$ cat config.mk
export PLATFORM = asap7
export DESIGN_NAME = sisc_run_ctrl
export DESIGN_NICKNAME = d
export VERILOG_FILES = /design/src/rtl/sisc_run_ctrl.sv
export SDC_FILE = /design/constraint.sdc
export NUM_CORES = 1
export LEC_CHECK = 0
export BUFFER_PORTS_ARGS = -buffer_cell BUFx2_ASAP7_75t_R
export CORE_MARGIN = 1.5
export CORE_UTILIZATION = 55
export CORNER = TC
export DETAILED_ROUTE_END_ITERATION = 10
export GPL_TIMING_DRIVEN = 0
export PLACE_DENSITY = 0.85
export SLEW_MARGIN = 5
export SYNTH_ARGS = -nofsm -noshare
export SYNTH_HDL_FRONTEND = slang
export SYNTH_SLANG_ARGS = --single-unit
$ cat constraint.sdc
# times in ps, capacitances in fF
create_clock -name clk -period 730 [get_ports clk]
set_input_delay 73 -clock clk [delete_from_list [all_inputs] [get_ports clk]]
set_output_delay 73 -clock clk [all_outputs]
set_load 0.5 [all_outputs]
$ cat src/rtl/sisc_run_ctrl.sv
// Run controller for the SISC core: holds the core in reset, releases it, watches
// fetches for the halt opcode, enforces a watchdog and reports run statistics.
module sisc_run_ctrl #(
    parameter int         RST_CYCLES = 2,
    parameter int         TIMEOUT    = 1000,
    parameter logic [3:0] HALT_OP    = 4'hF,
    parameter int         CNT_W      = 16
) (
    input  logic             clk,
    input  logic             rst,
    input  logic             start,
    input  logic [31:0]      ir,
    input  logic             ir_load,
    output logic             core_rst_f,
    output logic             running,
    output logic             done,
    output logic             timeout,
    output logic [CNT_W-1:0] cycle_count,
    output logic [CNT_W-1:0] instr_count
);

    localparam int HW = (RST_CYCLES > 1) ? $clog2(RST_CYCLES) : 1;

    typedef enum logic [1:0] {
        S_HOLD = 2'd0,
        S_RUN  = 2'd1,
        S_DONE = 2'd2,
        S_TOUT = 2'd3
    } state_t;

    state_t           r_state;
    state_t           w_state_next;
    logic [HW-1:0]    r_hold;
    logic [HW-1:0]    w_hold_next;
    logic [CNT_W-1:0] r_cycle;
    logic [CNT_W-1:0] w_cycle_next;
    logic [CNT_W-1:0] r_instr;
    logic [CNT_W-1:0] w_instr_next;
    logic             r_core_rst_f;
    logic             r_running;
    logic             r_done;
    logic             r_timeout;
    logic             w_halt;
    logic             w_wdog;
    logic             w_unused_ir;

    assign w_unused_ir = ^ir[27:0];
    assign w_halt      = ir_load && (ir[31:28] == HALT_OP);
    assign w_wdog      = (TIMEOUT != 0) && (r_cycle == CNT_W'(TIMEOUT - 1));

    always_comb begin
        w_state_next = r_state;
        w_hold_next  = r_hold;
        w_cycle_next = r_cycle;
        w_instr_next = r_instr;
        case (r_state)
            S_HOLD: begin
                if (r_hold == HW'(RST_CYCLES - 1)) begin
                    w_state_next = S_RUN;
                    w_hold_next  = '0;
                end else begin
                    w_hold_next = r_hold + 1'b1;
                end
            end
            S_RUN: begin
                w_cycle_next = r_cycle + 1'b1;
                if (ir_load) begin
                    w_instr_next = r_instr + 1'b1;
                end
                // Halt takes priority over a watchdog expiry on the same edge.
                if (w_halt) begin
                    w_state_next = S_DONE;
                end else if (w_wdog) begin
                    w_state_next = S_TOUT;
                end
            end
            S_DONE, S_TOUT: begin
                if (start) begin
                    w_state_next = S_HOLD;
                    w_hold_next  = '0;
                    w_cycle_next = '0;
                    w_instr_next = '0;
                end
            end
            default: begin
                w_state_next = S_HOLD;
                w_hold_next  = '0;
            end
        endcase
    end

    // Status flags are registered from the next state so they move with r_state.
    always_ff @(posedge clk or posedge rst) begin
        if (rst) begin
            r_state      <= S_HOLD;
            r_hold       <= '0;
            r_cycle      <= '0;
            r_instr      <= '0;
            r_core_rst_f <= 1'b0;
            r_running    <= 1'b0;
            r_done       <= 1'b0;
            r_timeout    <= 1'b0;
        end else begin
            r_state      <= w_state_next;
            r_hold       <= w_hold_next;
            r_cycle      <= w_cycle_next;
            r_instr      <= w_instr_next;
            r_core_rst_f <= (w_state_next == S_RUN);
            r_running    <= (w_state_next == S_RUN);
            r_done       <= (w_state_next == S_DONE);
            r_timeout    <= (w_state_next == S_TOUT);
        end
    end

    assign core_rst_f  = r_core_rst_f;
    assign running     = r_running;
    assign done        = r_done;
    assign timeout     = r_timeout;
    assign cycle_count = r_cycle;
    assign instr_count = r_instr;

endmodule

$ cat asap7_excerpts/config.mk
# Some lines of asap7/config.mk
# The design's config.mk overrides what is set with ?=.
export DONT_USE_CELLS          = *x1p*_ASAP7* *xp*_ASAP7*
export DONT_USE_CELLS          += SDF* ICG*
export IO_PLACER_H             ?= M4
export IO_PLACER_V             ?= M5
export MIN_ROUTING_LAYER       ?= M2
export MIN_CLK_ROUTING_LAYER   ?= M4
export MAX_ROUTING_LAYER       ?= M7
$ cat asap7_excerpts/tech.lef
# Some lines of asap7/lef/asap7_tech_1x_201209.lef
LAYER M2
  TYPE ROUTING ;
  DIRECTION HORIZONTAL ;
  WIDTH 0.018 ;
  PITCH 0.045 0.036 ;
END M2
LAYER M3
  TYPE ROUTING ;
  DIRECTION VERTICAL ;
  PITCH 0.036 ;
  WIDTH 0.018 ;
END M3
LAYER M4
  TYPE ROUTING ;
  DIRECTION HORIZONTAL ;
  PITCH 0.048 ;
  WIDTH 0.024 ;
END M4
LAYER M5
  TYPE ROUTING ;
  DIRECTION VERTICAL ;
  PITCH 0.048 ;
  WIDTH 0.024 ;
END M5
LAYER M6
  TYPE ROUTING ;
  DIRECTION HORIZONTAL ;
  PITCH 0.064 ;
  WIDTH 0.032 ;
END M6
LAYER M7
  TYPE ROUTING ;
  DIRECTION VERTICAL ;
  PITCH 0.064 ;
  WIDTH 0.032 ;
  TYPE ROUTING ;
  DIRECTION VERTICAL ;
END M7
# Some lines of asap7/lef/asap7sc7p5t_28_R_1x_220121a.lef
SITE asap7sc7p5t
  CLASS CORE ;
  SIZE 0.054 BY 0.270 ;
END asap7sc7p5t
$ cat asap7_excerpts/setRC.tcl
# Some lines of asap7/setRC.tcl
# kohm/um and fF/um, for estimates until the routed wires are extracted.
set_layer_rc -layer M2 -resistance 4.62311E-02 -capacitance 1.84542E-01
set_layer_rc -layer M3 -resistance 3.63251E-02 -capacitance 1.53955E-01
set_layer_rc -layer M4 -resistance 2.03083E-02 -capacitance 1.89434E-01
set_layer_rc -layer M5 -resistance 1.93005E-02 -capacitance 1.71593E-01
set_layer_rc -layer M6 -resistance 1.18619E-02 -capacitance 1.76146E-01
set_layer_rc -layer M7 -resistance 1.25311E-02 -capacitance 1.47030E-01
set_wire_rc -signal -resistance 3.23151E-02 -capacitance 1.73323E-01
set_wire_rc -clock -resistance 5.13971E-02 -capacitance 1.44549E-01
$ cat asap7_excerpts/cells.lib
/* Excerpt of the cell library that the flow read, with its values unchanged. Cells: for some kinds
   of gate, the type with the most instances after synthesis (run 1). It also covers part of the
   worst setup path after synthesis (run 1). Delay tables are given for some arcs of that path. The
   other tables are samples, cut to their first index points. All files have the units and
   conditions of the first. Everything else is left out. */
/* asap7/lib/NLDM/asap7sc7p5t_AO_RVT_TT_nldm_211120.lib.gz */
library (asap7sc7p5t_AO_RVT_TT_nldm_211120) {
  delay_model : table_lookup;
  capacitive_load_unit (1,ff);
  leakage_power_unit : "1pW";
  time_unit : "1ps";
  voltage_unit : "1V";
  input_threshold_pct_fall : 50;
  input_threshold_pct_rise : 50;
  nom_temperature : 25;
  nom_voltage : 0.7;
  output_threshold_pct_fall : 50;
  output_threshold_pct_rise : 50;
  slew_lower_threshold_pct_fall : 10;
  slew_lower_threshold_pct_rise : 10;
  slew_upper_threshold_pct_fall : 90;
  slew_upper_threshold_pct_rise : 90;
  operating_conditions (PVT_0P7V_25C) {
    process : 1;
    temperature : 25;
    voltage : 0.7;
  }
  lu_table_template (delay_template_7x7_x1) {
    variable_1 : input_net_transition;
    variable_2 : total_output_net_capacitance;
  }
  cell (AO21x1_ASAP7_75t_R) {
    area : 0.08748;
    leakage_power () {
      value : 121.333;
    }
    pin (Y) {
      direction : output;
      function : "(A1 * A2) + (B)";
    }
    pin (A1) {
      direction : input;
      capacitance : 0.556025;
    }
    pin (A2) {
      direction : input;
      capacitance : 0.57002;
    }
    pin (B) {
      direction : input;
      capacitance : 0.570737;
    }
  }
  cell (AOI21x1_ASAP7_75t_R) {
    area : 0.11664;
    pin (Y) {
      direction : output;
      function : "(!A1 * !B) + (!A2 * !B)";
      timing () {
        related_pin : "A2";
        timing_sense : negative_unate;
        timing_type : combinational;
        cell_rise (delay_template_7x7_x1) {
          index_1 ("5, 10, 20, 40, 80, 160, 320");
          index_2 ("0.36, 0.72, 1.44, 2.88, 5.76, 11.52, 23.04");
          values ( \
            "8.81627, 10.2534, 13.0825, 18.6841, 29.846, 52.1161, 96.6249", \
            "10.205, 11.6247, 14.4887, 20.0967, 31.2791, 53.5571, 98.0454", \
            "12.4691, 14.1163, 17.1697, 22.8172, 33.9947, 56.2696, 100.784", \
            "15.6743, 17.6764, 21.3561, 27.8388, 39.3208, 61.6117, 106.311", \
            "20.0445, 22.7222, 27.3163, 35.4464, 48.9634, 72.4076, 117.14", \
            "26.1347, 29.6034, 35.6474, 46.218, 63.007, 91.2883, 138.723", \
            "35.3782, 39.8761, 47.9934, 61.3944, 83.2175, 118.549, 175.997" \
          );
        }
      }
    }
    pin (A1) {
      direction : input;
      capacitance : 1.11252;
    }
    pin (A2) {
      direction : input;
      capacitance : 0.963289;
    }
    pin (B) {
      direction : input;
      capacitance : 1.13437;
    }
  }
}
/* asap7/lib/NLDM/asap7sc7p5t_INVBUF_RVT_TT_nldm_220122.lib.gz */
library (asap7sc7p5t_INVBUF_RVT_TT_nldm_211120) {
  lu_table_template (delay_template_7x7_x1) {
    variable_1 : input_net_transition;
    variable_2 : total_output_net_capacitance;
  }
  cell (BUFx6f_ASAP7_75t_R) {
    area : 0.1458;
    pin (Y) {
      direction : output;
      function : "A";
      timing () {
        related_pin : "A";
        timing_sense : positive_unate;
        timing_type : combinational;
        cell_fall (delay_template_7x7_x1) {
          index_1 ("5, 10, 20, 40, 80, 160, 320");
          index_2 ("2.88, 5.76, 11.52, 23.04, 46.08, 92.16, 184.32");
          values ( \
            "15.8558, 18.1043, 21.8641, 28.5753, 41.4033, 66.7055, 117.228", \
            "17.6858, 19.9362, 23.7036, 30.4251, 43.2495, 68.5685, 119.083", \
            "21.2604, 23.4789, 27.2467, 33.9522, 46.7578, 72.028, 122.543", \
            "27.2737, 29.6023, 33.501, 40.2615, 53.0502, 78.4474, 128.971", \
            "35.5785, 38.1133, 42.1747, 49.1103, 61.9839, 87.2891, 137.748", \
            "46.8189, 49.6562, 54.0969, 61.3466, 74.2953, 99.6163, 150.213", \
            "62.2754, 65.5446, 70.569, 78.3292, 91.6669, 116.761, 167" \
          );
        }
      }
    }
    pin (A) {
      direction : input;
      capacitance : 1.20287;
    }
  }
  cell (INVx1_ASAP7_75t_R) {
    area : 0.04374;
    leakage_power () {
      value : 51.1588;
    }
    pin (Y) {
      direction : output;
      function : "!A";
    }
    pin (A) {
      direction : input;
      capacitance : 0.619928;
    }
  }
}
/* asap7/lib/NLDM/asap7sc7p5t_SEQ_RVT_TT_nldm_220123.lib */
library (asap7sc7p5t_SEQ_RVT_TT_nldm_220123) {
  power_lut_template (passive_power_template_7x1) {
    variable_1 : input_transition_time;
  }
  cell (DFFASRHQNx1_ASAP7_75t_R) {
    area : 0.37908;
    leakage_power () {
      value : 288.555;
    }
    pin (QN) {
      direction : output;
      function : "IQN";
    }
    pin (CLK) {
      direction : input;
      capacitance : 0.462899;
      internal_power () {
        when : "(!D * !RESETN * !SETN * !QN)";
        rise_power (passive_power_template_7x1) {
          index_1 ("5, 10");
          values ( \
            "0.267014, 0.264108" \
          );
        }
      }
    }
    pin (D) {
      direction : input;
      capacitance : 0.561679;
    }
    pin (RESETN) {
      direction : input;
      capacitance : 0.73979;
    }
    pin (SETN) {
      direction : input;
      capacitance : 1.07945;
    }
    ff (IQN,IQNN) {
      clear : "!SETN";
      clocked_on : "CLK";
      next_state : "!D";
      preset : "!RESETN";
    }
  }
}
/* asap7/lib/NLDM/asap7sc7p5t_SIMPLE_RVT_TT_nldm_211120.lib.gz */
library (asap7sc7p5t_SIMPLE_RVT_TT_nldm_211120) {
  cell (OR3x1_ASAP7_75t_R) {
    area : 0.08748;
    leakage_power () {
      value : 98.7865;
    }
    pin (Y) {
      direction : output;
      function : "(A) + (B) + (C)";
    }
    pin (A) {
      direction : input;
      capacitance : 0.591509;
    }
    pin (B) {
      direction : input;
      capacitance : 0.553062;
    }
    pin (C) {
      direction : input;
      capacitance : 0.553348;
    }
  }
}
; ---- Yosys cells after proc, flatten, opt, wreduce, memory -nomap -nowiden
; Index checks and enable logic that the tools add are counted.
[word_totals]
word_cells = 40
in_bits = 36
regBits = 38
output_inout_bits = 36
[classes]
add_sub_neg = 3
mux = 12
eq_ne = 10
n_reduce_logical = 8
[op_table]
columns = operator, n
row1 = one-hot mux 16 bit (2 select lines), 2
row2 = "adder 16 x 1 -> 16 bit, second input constant", 2
row3 = two-way mux 16 bit, 2
row4 = "equality test 16 x 10 -> 1 bit, second input constant", 1
row5 = "equality test 2 bit, second input constant", 4
row6 = two-way mux 2 bit, 4
row7 = one-hot mux 2 bit (3 select lines), 1
row8 = "equality test 2 x 1 -> 1 bit, second input constant", 2
row9 = "equality test 4 bit, second input constant", 1
row10 = "inequality test 2 bit, second input constant", 2
row11 = AND reduction 2 bit, 2
row12 = nonzero test 2 bit, 2
row13 = AND reduction 3 bit, 1
row14 = logical NOT 2 bit, 1
row15 = two-way mux 1 bit, 2
row16 = one-hot mux 1 bit (2 select lines), 1
row17 = OR reduction 2 bit, 1
row18 = "adder 1 bit, second input constant", 1
row19 = logical AND 1 bit, 1

; ---- Depth between registers and ports, before layout
; Gate-level depths: netlist (run 1).
[depth]
word_depth = 5
ltp_mapped = 8
depth_no_buf = 6

; ---- Least setup slack after synthesis (run 1)
; OpenSTA, ideal clock, no wires.
[synth_path]
path_type = register to register
startpoint = reg r_instr[3], in the netlist instr_count[3]
endpoint = reg r_instr[12], in the netlist instr_count[12]
stages_incl_launch_ff = 8
t_required_ps = 706.7
arrival_time_ps = 269.7
period_less_slack_ps = 293.0
n_path_buf = 2
path_slack_ps = 437.0
setup_time_ps = 23.3
path_cell_list = DFFASRHQNx1 -> OR4x1 -> OR4x1 -> AO21x1 -> BUFx6f -> BUFx4f -> OR3x1 -> AOI21x1
[synth_between]
elab_chain_len = 3
[synth_rtl]
columns = item, line
row1 = from (decl), 37  ; logic [CNT_W-1:0] r_instr;
row2 = from (signal assigned), 107  ; r_instr <= w_instr_next;
row3 = adder 16 x 1 -> 16 bit, 68  ; w_instr_next = r_instr + 1'b1;
row4 = two-way mux 16 bit, 67  ; if (ir_load) begin
row5 = one-hot mux 16 bit (2 select lines), 56  ; case (r_state)
; No other way between the ends. The select of a mux whose other input is x is not followed.
; A chain may end at the register's enable or synchronous reset.

; ---- Worst setup path in the final report (run 1)
[layout_path]
startpoint = reg r_cycle[6], in the netlist cycle_count[6]
endpoint = reg r_cycle[15], in the netlist cycle_count[15]
[layout_between]
elab_chain_len = 2
[layout_rtl]
columns = item, line
row1 = from (decl), 35  ; logic [CNT_W-1:0] r_cycle;
row2 = from (signal assigned), 106  ; r_cycle <= w_cycle_next;
row3 = adder 16 x 1 -> 16 bit, 66  ; w_cycle_next = r_cycle + 1'b1;
row4 = one-hot mux 16 bit (2 select lines), 56
; No other way between the ends.

; ---- The excerpt's cells in the synthesized netlist (run 1)
[synth_cells_by_type]
columns = lib_cell, n, area_um2
row1 = INVx1, 44, 1.925
row2 = DFFASRHQNx1, 38, 14.405
row3 = AO21x1, 19, 1.662
row4 = OR3x1, 19, 1.662
row5 = AOI21x1, 6, 0.700
row6 = BUFx6f, 1, 0.146
row7 = types not in the excerpt (21), 96, 10.031
row8 = all cells, 223, 30.531

; ---- Cell delays on the worst setup path before layout (run 1)
; OpenSTA, ideal clock, no wires.
[synth_launch]
path_type = register to register
launch_clk_at_ps = 0.0
[synth_path_arcs]
columns = lib_cell, pins, edge_in_out, input_slew_ps, output_load_fF, cell_delay_ps, out_arrival_ps
row1 = DFFASRHQNx1, CLK->QN, rise->fall, 0.0, 2.97, 65.9, 65.9
row2 = OR4x1, C->Y, fall->fall, 38.7, 1.94, 49.0, 114.9
row3 = OR4x1, D->Y, fall->fall, 22.7, 0.57, 39.2, 154.1
row4 = AO21x1, B->Y, fall->fall, 13.4, 1.20, 25.0, 179.0
row5 = BUFx6f, A->Y, fall->fall, 13.3, 7.82, 22.4, 201.5
row6 = BUFx4f, A->Y, fall->fall, 13.6, 7.19, 24.9, 226.4
row7 = OR3x1, B->Y, fall->fall, 16.7, 0.96, 31.4, 257.8
row8 = AOI21x1, A2->Y, fall->rise, 13.7, 0.56, 11.9, 269.7
[synth_path_end]
arrival_time_ps = 269.7
t_required_ps = 706.7
path_slack_ps = 437.0

==> impl_metrics.tcl, run 1 <==
set metrics [dict create \
    pwr-share-seq 0.430 \
    grt_overflow 0 \
    synth_area_leaders "DFFASRHQNx1 47%, INVx1 6.3%, AO21x1 5.4%" \
    finalSetupViolations 0 \
    powerDensity_nw_per_um2 4930 \
    crit_start "cycle_count[6]" \
    crit_path_end "cycle_count[15]" \
    placementRows 27 \
    cts-buffers-inserted 5 \
    drt-total-wl_um 594 \
    p_int_uw 122 \
    hold_viol 0 \
    path_cells "OR4x1 > OR3x1 > OR5x1 > OA211x2 > AO21x2" \
    postCtsSetupBuffers 0 \
    syn_avg_cell_area_um2 0.137 \
    dpl.hpwl_um 473 \
    die_height_um 10.5 \
    max_freq_ghz 3.18 \
    h-tree-depth 2 \
    yosys-top-cells-count "44 x INVx1, 38 x DFFASRHQNx1, 19 x AO21x1, 19 x OR3x1, 14 x AND3x1" \
    synth_largest_area_cell "DFFASRHQNx1" \
    worstSetupStartpointType "register" \
    cts.clk_slew.worst_paths_ps 37 \
    drc_errors 0 \
    r2r_start "cycle_count[6]" \
    power_frac_comb 0.358 \
    grt_pass1_vias 2118 \
    skew_ps 5.88 \
    syn_inst 223 \
    synth_top_area_share 0.472 \
    worst_pin_slew_ps 76.9 \
    critPathMaxFanout 6 \
    status "finished, final reports clean" \
    netlist_area_um2 30.5 \
    finalSetupTns_ps 0 \
    critPathCaptureType "register" \
    timing.rr.end "cycle_count[15]" \
    ctsHoldBuffers 0 \
    arrival_ps 366 \
    post-route-util 0.707 \
    period_minus_slack_ps 314 \
    drv_cap 0 \
    synth.yosys.seq_area_share 0.472 \
    postSynthRegisterBits 38 \
    post-route-period-util 0.431 \
    fin_nets 349 \
    viasPerCell 6.22 \
    numPortBuffers 43 \
    clock_latency_ps 54 \
    n_antenna_cell 0 \
    slowest_delay_ps 83 \
    dr.pass1.iters 4 \
    finalMaxSlewViolations 0 \
    vdd_drop_max_v 0.00119 \
    switching_share 0.348 \
    die_x_um 10.5 \
    p_leak_nw 27.8 \
    crit_type "register to register" \
    hold_class "primary input to asynchronous set/reset pin" \
    r2r_cells 5 \
    synth_cell_types 27 \
    cts_resized 0 \
    io_pins 72 \
    root_buffer "BUFx2" \
    core-area_um2 53.9 \
    gp_congestion 0.533 \
    reg2reg_slack_ps 416 \
    rsz0062_at_grt "no" \
    synth_warnings 1 \
    cp.required_ps 782 \
    die-area_um2 109 \
    final_layout_size_suffix_gt1_frac 0.315 \
    synth_ff_type "DFFASRHQNx1" \
    slew_headroom 0.760 \
    ys_async_sr_fraction 1.00 \
    drtAntennaViolNets 0 \
    cts.sinks 38 \
    grt_pass1_wl_um 976 \
    area_delta_synth_final_pct 24.9 \
    power_frac_clock 0.212 \
    grt_use_total 0.0678 \
    synth_most_common_cell "INVx1" \
    p_switching_uw 65.4 \
    crit_slowest_cell "DFFASRHQNx1" \
    vias 2288 \
    initial_core_util 0.566 \
    clockBufferDepth 2 \
    grt_max_degree 14 \
    drt_iter0_markers 79 \
    wl_per_cell_um 1.61 \
    cts_tree "built" \
]
-- through the flow --
stage | power, mW | area, um2 | std cells | setup WS, ps | hold WS [ps]
after floorplan | 0.129 | 32.1 | 260 | 437 | 60.0
after global placement | 0.148 | 36.9 | 357 | 425 | 63.9
final | 0.188 | 38.1 | 368 | 416 | 23.0
after detailed placement | 0.150 | 37.3 | 360 | 423 | 64.5
after CTS | 0.189 | 38.1 | 368 | 418 | 22.1
after global routing | 0.195 | 38.1 | 368 | 408 | 20.8
-- cells in the final DEF, fill, tap and decap left out, types with 2 or more instances in the layout --
cell and count:
OA211x2 10, AND2x2 10, NAND2x1 3, XNOR2x2 5, AND3x1 14, BUFx2 53
OR4x1 4, OA21x2 2, AND5x1 3, OAI21x1 11, AOI211x1 2, BUFx4f 2
BUFx10 2, AO21x1 19, OR5x1 3, INVx1 44, BUFx6f 4, OR2x2 7
DFFASRHQNx1 38, AOI21x1 6, NOR2x1 9, TIEHIx1 38, OR3x1 19
-- state kept, by name, summed over array words and instances, names as in the netlist --
register	flops
cycle_count	16
done	1
instr_count	16
r_hold	1
r_state	2
running	1
timeout	1
-- worst max-delay path, delay by kind of cell (launching register included) --
| family | cells | cell delay, ps |
|---|---|---|
| AOI/OAI and AO/OA | 2 | 64 |
| DFF | 1 | 83 |
| and+or+nand+nor | 3 | 163 |
-- power groups by stage --
stage,sequential [mW],combinational (mW),clock (mW)
after CTS,0.0808,0.0680,0.0400
after global placement,0.0823,0.0660,0
after detailed placement,0.0825,0.0678,0
after floorplan,0.0802,0.0492,0
final,0.0808,0.0673,0.0398
after global routing,0.0820,0.0714,0.0419
-- cell type report --
cell class              instances  area (um2)
fillers                       298        15.8
flip-flops and latches         38        14.4
multi-input cells             132        13.4
repair buffers                 46        3.57
inverters                      44        1.92
tie cells                      38        1.66
well taps                      54        1.57
clock buffers                   7       0.773
plain buffers                   8       0.744
clock inverters                 1      0.0729
-- cell families after synthesis --
| group | count (synthesis) | share of synthesized area |
|---|---|---|
| AO/OA/AOI/OAI | 53 | 0.191 |
| XOR/XNOR | 6 | 0.0315 |
| buffers and inverters | 52 | 0.0874 |
| flip-flops | 38 | 0.472 |
| other | 1 | 0.00143 |
| AND/OR/NAND/NOR | 73 | 0.217 |
-- metal layers --
layer	GRT usage	vias to the layer above	routed length [um]
M1	-	886	-
M3	0.143	153	294
M4	0.0223	28	62
M2	0.142	1221	217
M5	0.0223	0	19
M6	0	0	0
M7	0	-	0
-- how the worst min path moves through the flow --
stage	endpoint	slack [ps]	start	depth (start not counted)
2_1_floorplan	cycle_count[13]	60	cycle_count[13]	1
3_3_place_gp	cycle_count[13]	64	cycle_count[13]	1
3_5_place_dp	cycle_count[13]	64	cycle_count[13]	1
4_1_cts	instr_count[7]	22	rst	2
5_1_grt	instr_count[7]	21	rst	2
6_report	instr_count[7]	23	rst	2
(Power assumes the default switching activity.)
==> run 2, diff against run 1 <==
--- a/config.mk
+++ b/config.mk
@@ -7,11 +7,11 @@
 export LEC_CHECK = 0
 export BUFFER_PORTS_ARGS = -buffer_cell BUFx2_ASAP7_75t_R
 export CORE_MARGIN = 1.5
-export CORE_UTILIZATION = 55
+export CORE_UTILIZATION = 47
 export CORNER = TC
 export DETAILED_ROUTE_END_ITERATION = 10
 export GPL_TIMING_DRIVEN = 0
-export PLACE_DENSITY = 0.85
+export PLACE_DENSITY = 0.77
 export SLEW_MARGIN = 5
 export SYNTH_ARGS = -nofsm -noshare
 export SYNTH_HDL_FRONTEND = slang
==> constraint.sdc (replaced) <==
# times in ps, capacitances in fF
create_clock -name clk -period 280 [get_ports clk]
set_input_delay 28 -clock clk [delete_from_list [all_inputs] [get_ports clk]]
set_output_delay 28 -clock clk [all_outputs]
set_load 0.5 [all_outputs]
==> run 2 against run 1 <==
Largest power group is now combinational cells. Maximum frequency up 7.7%. Die area up 12%. Clock power rose to 2.6 times the previous value. The flow now finishes with violations (setup timing). Total power rose to 2.7 times the previous value.
==> impl_metrics.tcl, run 2 (synthesis gave the netlist of run 1 again) <==
set metrics [dict create \
    root_buffer "BUFx2" \
    powerDensity_nw_per_um2 12800 \
    dpl.hpwl_um 461 \
    arrival_ps 328 \
    critPathMaxFanout 6 \
    critPathCaptureType "register" \
    crit_type "register to register" \
    crit_slowest_cell "DFFASRHQNx1" \
    cpMostUsedCell "OR4x1" \
    p_int_uw 337 \
    vdd_drop_max_v 0.00310 \
    worst_pin_slew_ps 101 \
    die-area_um2 122 \
    skew_ps 5.25 \
    cts.sinks 38 \
    core-area_um2 63.0 \
    slew_headroom 0.683 \
    n_antenna_cell 0 \
    final_layout_size_suffix_gt1_frac 0.361 \
    finalMaxSlewViolations 0 \
    p_leak_nw 32.0 \
    mostFrequentLayoutCells "53 x BUFx2, 43 x INVx1, 38 x DFFASRHQNx1, 38 x TIEHIx1, 21 x BUFx3" \
    placed_area_um2 37.4 \
    drc_errors 0 \
    max_freq_ghz 3.43 \
    pwr-share-seq 0.390 \
    reg2reg_slack_ps -12 \
    final_area_um2 40.3 \
    wl_per_cell_um 1.58 \
    violations "setup timing" \
    final_common_cell "BUFx2" \
    clock_latency_ps 55 \
    dpl.cell_count 363 \
    worstSetupStartpointType "register" \
    grt_max_degree 16 \
    dr.pass1.iters 2 \
    finalSetupViolations 8 \
    grt_overflow 0 \
    die_height_um 11.1 \
    cts_tree "built" \
    hold_class "primary input to asynchronous set/reset pin" \
    finalPower_uw 515 \
    power_frac_comb 0.410 \
    cts.clk_slew.worst_paths_ps 38 \
    gp_congestion 0.517 \
    grt_pass1_vias 2212 \
    timing.rr.end "instr_count[12]" \
    drtAntennaViolNets 0 \
    grt_pass1_wl_um 999 \
    initial_core_util 0.485 \
    io_pins 72 \
    drt-total-wl_um 621 \
    p_switching_uw 179 \
    power_frac_clock 0.200 \
    drv_cap 0 \
    final_cells 393 \
    cts-buffers-inserted 5 \
    period_minus_slack_ps 292 \
    vias 2459 \
    rsz0062_at_grt "yes" \
    area_delta_synth_final_pct 31.9 \
    switching_share 0.347 \
    fin_ws_ps -11.8 \
    viasPerCell 6.26 \
    drt_iter0_markers 44 \
    r2r_cells 7 \
    grt_use_total 0.0623 \
    r2r_start "instr_count[1]" \
    path_cells "OR4x1 > OR4x1 > AO21x1 > BUFx6f > BUFx12f > OR3x1 > AOI21x1" \
    numPortBuffers 43 \
    hold_viol 0 \
    die_x_um 11.1 \
    post-route-period-util 1.04 \
    h-tree-depth 2 \
    clockBufferDepth 2 \
    placementRows 29 \
    status "finished, violations left" \
    fin_nets 370 \
    slowest_delay_ps 78 \
    place_ws_ps -23.7 \
    cp.required_ps 316 \
]
## run 2: cell count changes in the layout (fill, tap and decap cells not counted)
cell / previous run / this run
INVx2: 0 / 1
BUFx6f: 4 / 2
INVx3: 1 / 0
BUFx3: 0 / 21
INVx1: 44 / 43
BUFx12f: 0 / 1
BUFx8: 0 / 1
INVx4: 0 / 1
## run 2: worst max-delay path by stage
stage / start / end / slack [ps]
after global placement: cycle_count[6] / cycle_count[15] / -21
after CTS: instr_count[1] / instr_count[15] / -13
after floorplan: cycle_count[6] / cycle_count[15] / -11
after global routing: instr_count[1] / instr_count[12] / -21
final: instr_count[1] / instr_count[12] / -12
after detailed placement: cycle_count[6] / cycle_count[15] / -24
## run 2: what timing repair did
| action | 4_1_cts | 5_1_grt |
|---|---|---|
| setup buffers | 14 | 6 |
| setup endpoints to repair | 12 | 15 |
| hold endpoints to repair | 10 | 0 |
| resized for setup | 3 | 2 |
| hold buffers | 2 | 0 |
| pin swaps | 7 | 4 |
## run 2: stage by stage
step	utilization	hold slack, ps	setup TNS [ps]
2_1_floorplan	-	38.4	-19.7
3_3_place_gp	0.587	63.4	-63.0
3_5_place_dp	0.593	53.5	-79.2
4_1_cts	0.630	4.76	-78.2
5_1_grt	0.639	3.52	-140
6_report	0.639	4.03	-66.3
## run 2: routing by layer
metal / part of all wire / vias up / global-route usage / wire (um)
M7: 0 / - / 0 / 0
M6: 0 / 0 / 0 / 0
M5: 0.047 / 0 / 0.0223 / 29
M4: 0.089 / 34 / 0.0212 / 55
M3: 0.51 / 152 / 0.135 / 319
M2: 0.35 / 1345 / 0.124 / 217
M1: - / 928 / - / -
## run 2: final cells by class
type                            instances  area, um2
Inverter                               44       1.94
Multi-Input combinational cell        132       13.4
Clock buffer                            7      0.744
Fill cell                             377       22.7
Tie cell                               38       1.66
Tap cell                               58       1.69
Buffer                                  8      0.919
Clock inverter                          1     0.0875
Sequential cell                        38       14.4
Timing Repair Buffer                   67       5.41
## run 2: power groups by stage
stage / clock, mW / combinational (mW) / sequential [mW]
5_1_grt: 0.108 / 0.223 / 0.204
3_5_place_dp: 0 / 0.177 / 0.216
3_3_place_gp: 0 / 0.173 / 0.214
6_report: 0.103 / 0.211 / 0.201
4_1_cts: 0.103 / 0.204 / 0.202
2_1_floorplan: 0 / 0.128 / 0.209
## run 2: worst max-delay path, delay by kind of cell (launching register included)
family	cells	cell delay (ps)
buffers and inverters	2	41
DFF	1	78
and+or+nand+nor	3	116
AOI/OAI and AO/OA	2	38
==> run 3, diff against run 2 <==
--- a/config.mk
+++ b/config.mk
@@ -6,12 +6,14 @@
 export NUM_CORES = 1
 export LEC_CHECK = 0
 export BUFFER_PORTS_ARGS = -buffer_cell BUFx2_ASAP7_75t_R
-export CORE_MARGIN = 1.5
+export CORE_MARGIN = 1.2
 export CORE_UTILIZATION = 47
 export CORNER = TC
 export DETAILED_ROUTE_END_ITERATION = 10
+export GPL_ROUTABILITY_DRIVEN = 0
 export GPL_TIMING_DRIVEN = 0
 export PLACE_DENSITY = 0.77
+export REMOVE_ABC_BUFFERS = 1
 export SLEW_MARGIN = 5
 export SYNTH_ARGS = -nofsm -noshare
 export SYNTH_HDL_FRONTEND = slang
==> run 3 against run 2 <==
The run now ends clean. Flip-flop and latch count unchanged. Register-to-register slack improved by 16 ps. Utilization rose by 0.39 points. Hold slack gained 3.1 ps. Clock power about the same. Critical endpoint is now cycle_count[11]. Largest cell class unchanged. Largest power group unchanged.
==> impl_metrics.tcl, run 3 (synthesis gave the netlist of run 1 again) <==
set metrics [dict create \
    dr.pass1.iters 3 \
    drt_iter0_markers 62 \
    r2r_cells 5 \
    drt-total-wl_um 621 \
    routed.top_layer "M5" \
    die_height_um 10.5 \
    status "finished, final reports clean" \
    final_common_cell "BUFx2" \
    post-route-period-util 0.987 \
    finalMaxSlewViolations 0 \
    drv_cap 0 \
    slew_headroom 0.614 \
    cts.sinks 38 \
    fin_nets 372 \
    n_fill_cell 356 \
    wl_m2_um 224 \
    die-area_um2 109 \
    cts.clk_slew.worst_paths_ps 36 \
    wl_m3_um 323 \
    slowest_delay_ps 74 \
    hold_start "start" \
    p_leak_nw 31.6 \
    timing.rr.end "cycle_count[11]" \
    critPathCaptureType "register" \
    cts_tree "built" \
    worst_pin_slew_ps 123 \
    final_cells 394 \
    finalSetupViolations 0 \
    arrival_ps 312 \
    reg2reg_slack_ps 4 \
    worstSetupStartpointType "register" \
    clock_latency_ps 53 \
    period_minus_slack_ps 276 \
    final_layout_size_suffix_gt1_frac 0.363 \
    holdPathStages 3 \
    powerDensity_nw_per_um2 12800 \
    die_x_um 10.5 \
    dpl.cell_count 355 \
    numPortBuffers 43 \
    cpMostUsedCell "OR3x1" \
    vias 2407 \
    grt_pass1_vias 2253 \
    io_pins 72 \
    skew_ps 5.36 \
    dpl.hpwl_um 431 \
    n_antenna_cell 0 \
    root_buffer "BUFx2" \
    hold_class "primary input to register" \
    mostFrequentLayoutCells "49 x BUFx2, 44 x INVx1, 38 x DFFASRHQNx1, 38 x TIEHIx1, 28 x BUFx3" \
    initial_core_util 0.488 \
    h-tree-depth 2 \
    drc_errors 0 \
    grt_max_degree 18 \
    critPathMaxFanout 7 \
    vdd_drop_max_v 0.00341 \
    crit_type "register to register" \
    r2r_start "cycle_count[2]" \
    grt_pass1_wl_um 999 \
    drtAntennaViolNets 0 \
    area_delta_synth_final_pct 31.8 \
    core-area_um2 62.6 \
    crit_slowest_cell "DFFASRHQNx1" \
    grt_overflow 0 \
    finalSetupTns_ps 0 \
    whs_endpoint "r_hold" \
    cp.required_ps 316 \
    path_cells "OR3x1 > OR5x2 > OR3x1 > NOR2x1 > OR2x2" \
    cts-buffers-inserted 5 \
    grt_use_total 0.0700 \
    hold_viol 0 \
    m4_length_um 55 \
    wl_per_cell_um 1.58 \
    max_freq_ghz 3.62 \
    viasPerCell 6.11 \
    placementRows 29 \
    clockBufferDepth 2 \
]
run 3: worst max path at each step:
stage / slack, ps / from / depth (start not counted) / end
after global placement: -149 / r_state[1] / 5 / instr_count[7]
after CTS: 0.8 / cycle_count[9] / 5 / cycle_count[15]
after floorplan: -96 / r_state[1] / 5 / instr_count[7]
after global routing: -0.2 / cycle_count[2] / 5 / cycle_count[11]
after detailed placement: -151 / r_state[1] / 5 / instr_count[7]
final: 4 / cycle_count[2] / 5 / cycle_count[11]
run 3: worst max-delay path, delay by kind of cell, from the launching register on:
| kind | cells | cell delay (ps) |
|---|---|---|
| AND/OR/NAND/NOR | 5 | 184 |
| flip-flops | 1 | 74 |
run 3: final cells by class:
class                   instances  area, um2  share of cell area
flip-flops and latches         38       14.4               0.358
multi-input cells             135       13.8               0.342
repair buffers                 74       6.01               0.149
inverters                      44       1.92              0.0478
well taps                      58       1.69              0.0420
tie cells                      38       1.66              0.0413
clock buffers                   7      0.773              0.0192
run 3: repair_timing:
action,4_1_cts,5_1_grt
hold buffers,1,0
setup endpoints to repair,31,8
resized for setup,3,1
setup buffers,16,12
gates cloned,2,1
pin swaps,3,7
hold endpoints to repair,12,0
run 3: report_power, final:
part | switching, mW | total (mW) | internal (mW)
Combinational | 0.0915 | 0.214 | 0.123
Sequential | 0.0318 | 0.200 | 0.168
Clock | 0.0516 | 0.0997 | 0.0481
Total | 0.175 | 0.514 | 0.339
run 3: metrics by stage:
step	hold slack, ps	util	total power [mW]	instance area, um2	setup slack (ps)
2_1_floorplan	38.4	-	0.336	31.4	-95.9
6_report	7.18	0.643	0.514	40.2	3.70
3_5_place_dp	60.5	0.585	0.389	36.6	-151
5_1_grt	3.07	0.643	0.535	40.2	-0.197
4_1_cts	4.55	0.625	0.510	39.1	0.812
3_3_place_gp	63.2	0.579	0.385	36.2	-149
run 3: layer usage:
layer / global-route usage / vias to the layer above
M7: 0 / -
M2: 0.144 / 1318
M4: 0.0259 / 22
M3: 0.152 / 131
M5: 0.0159 / 0
M1: - / 936
M6: 0 / 0
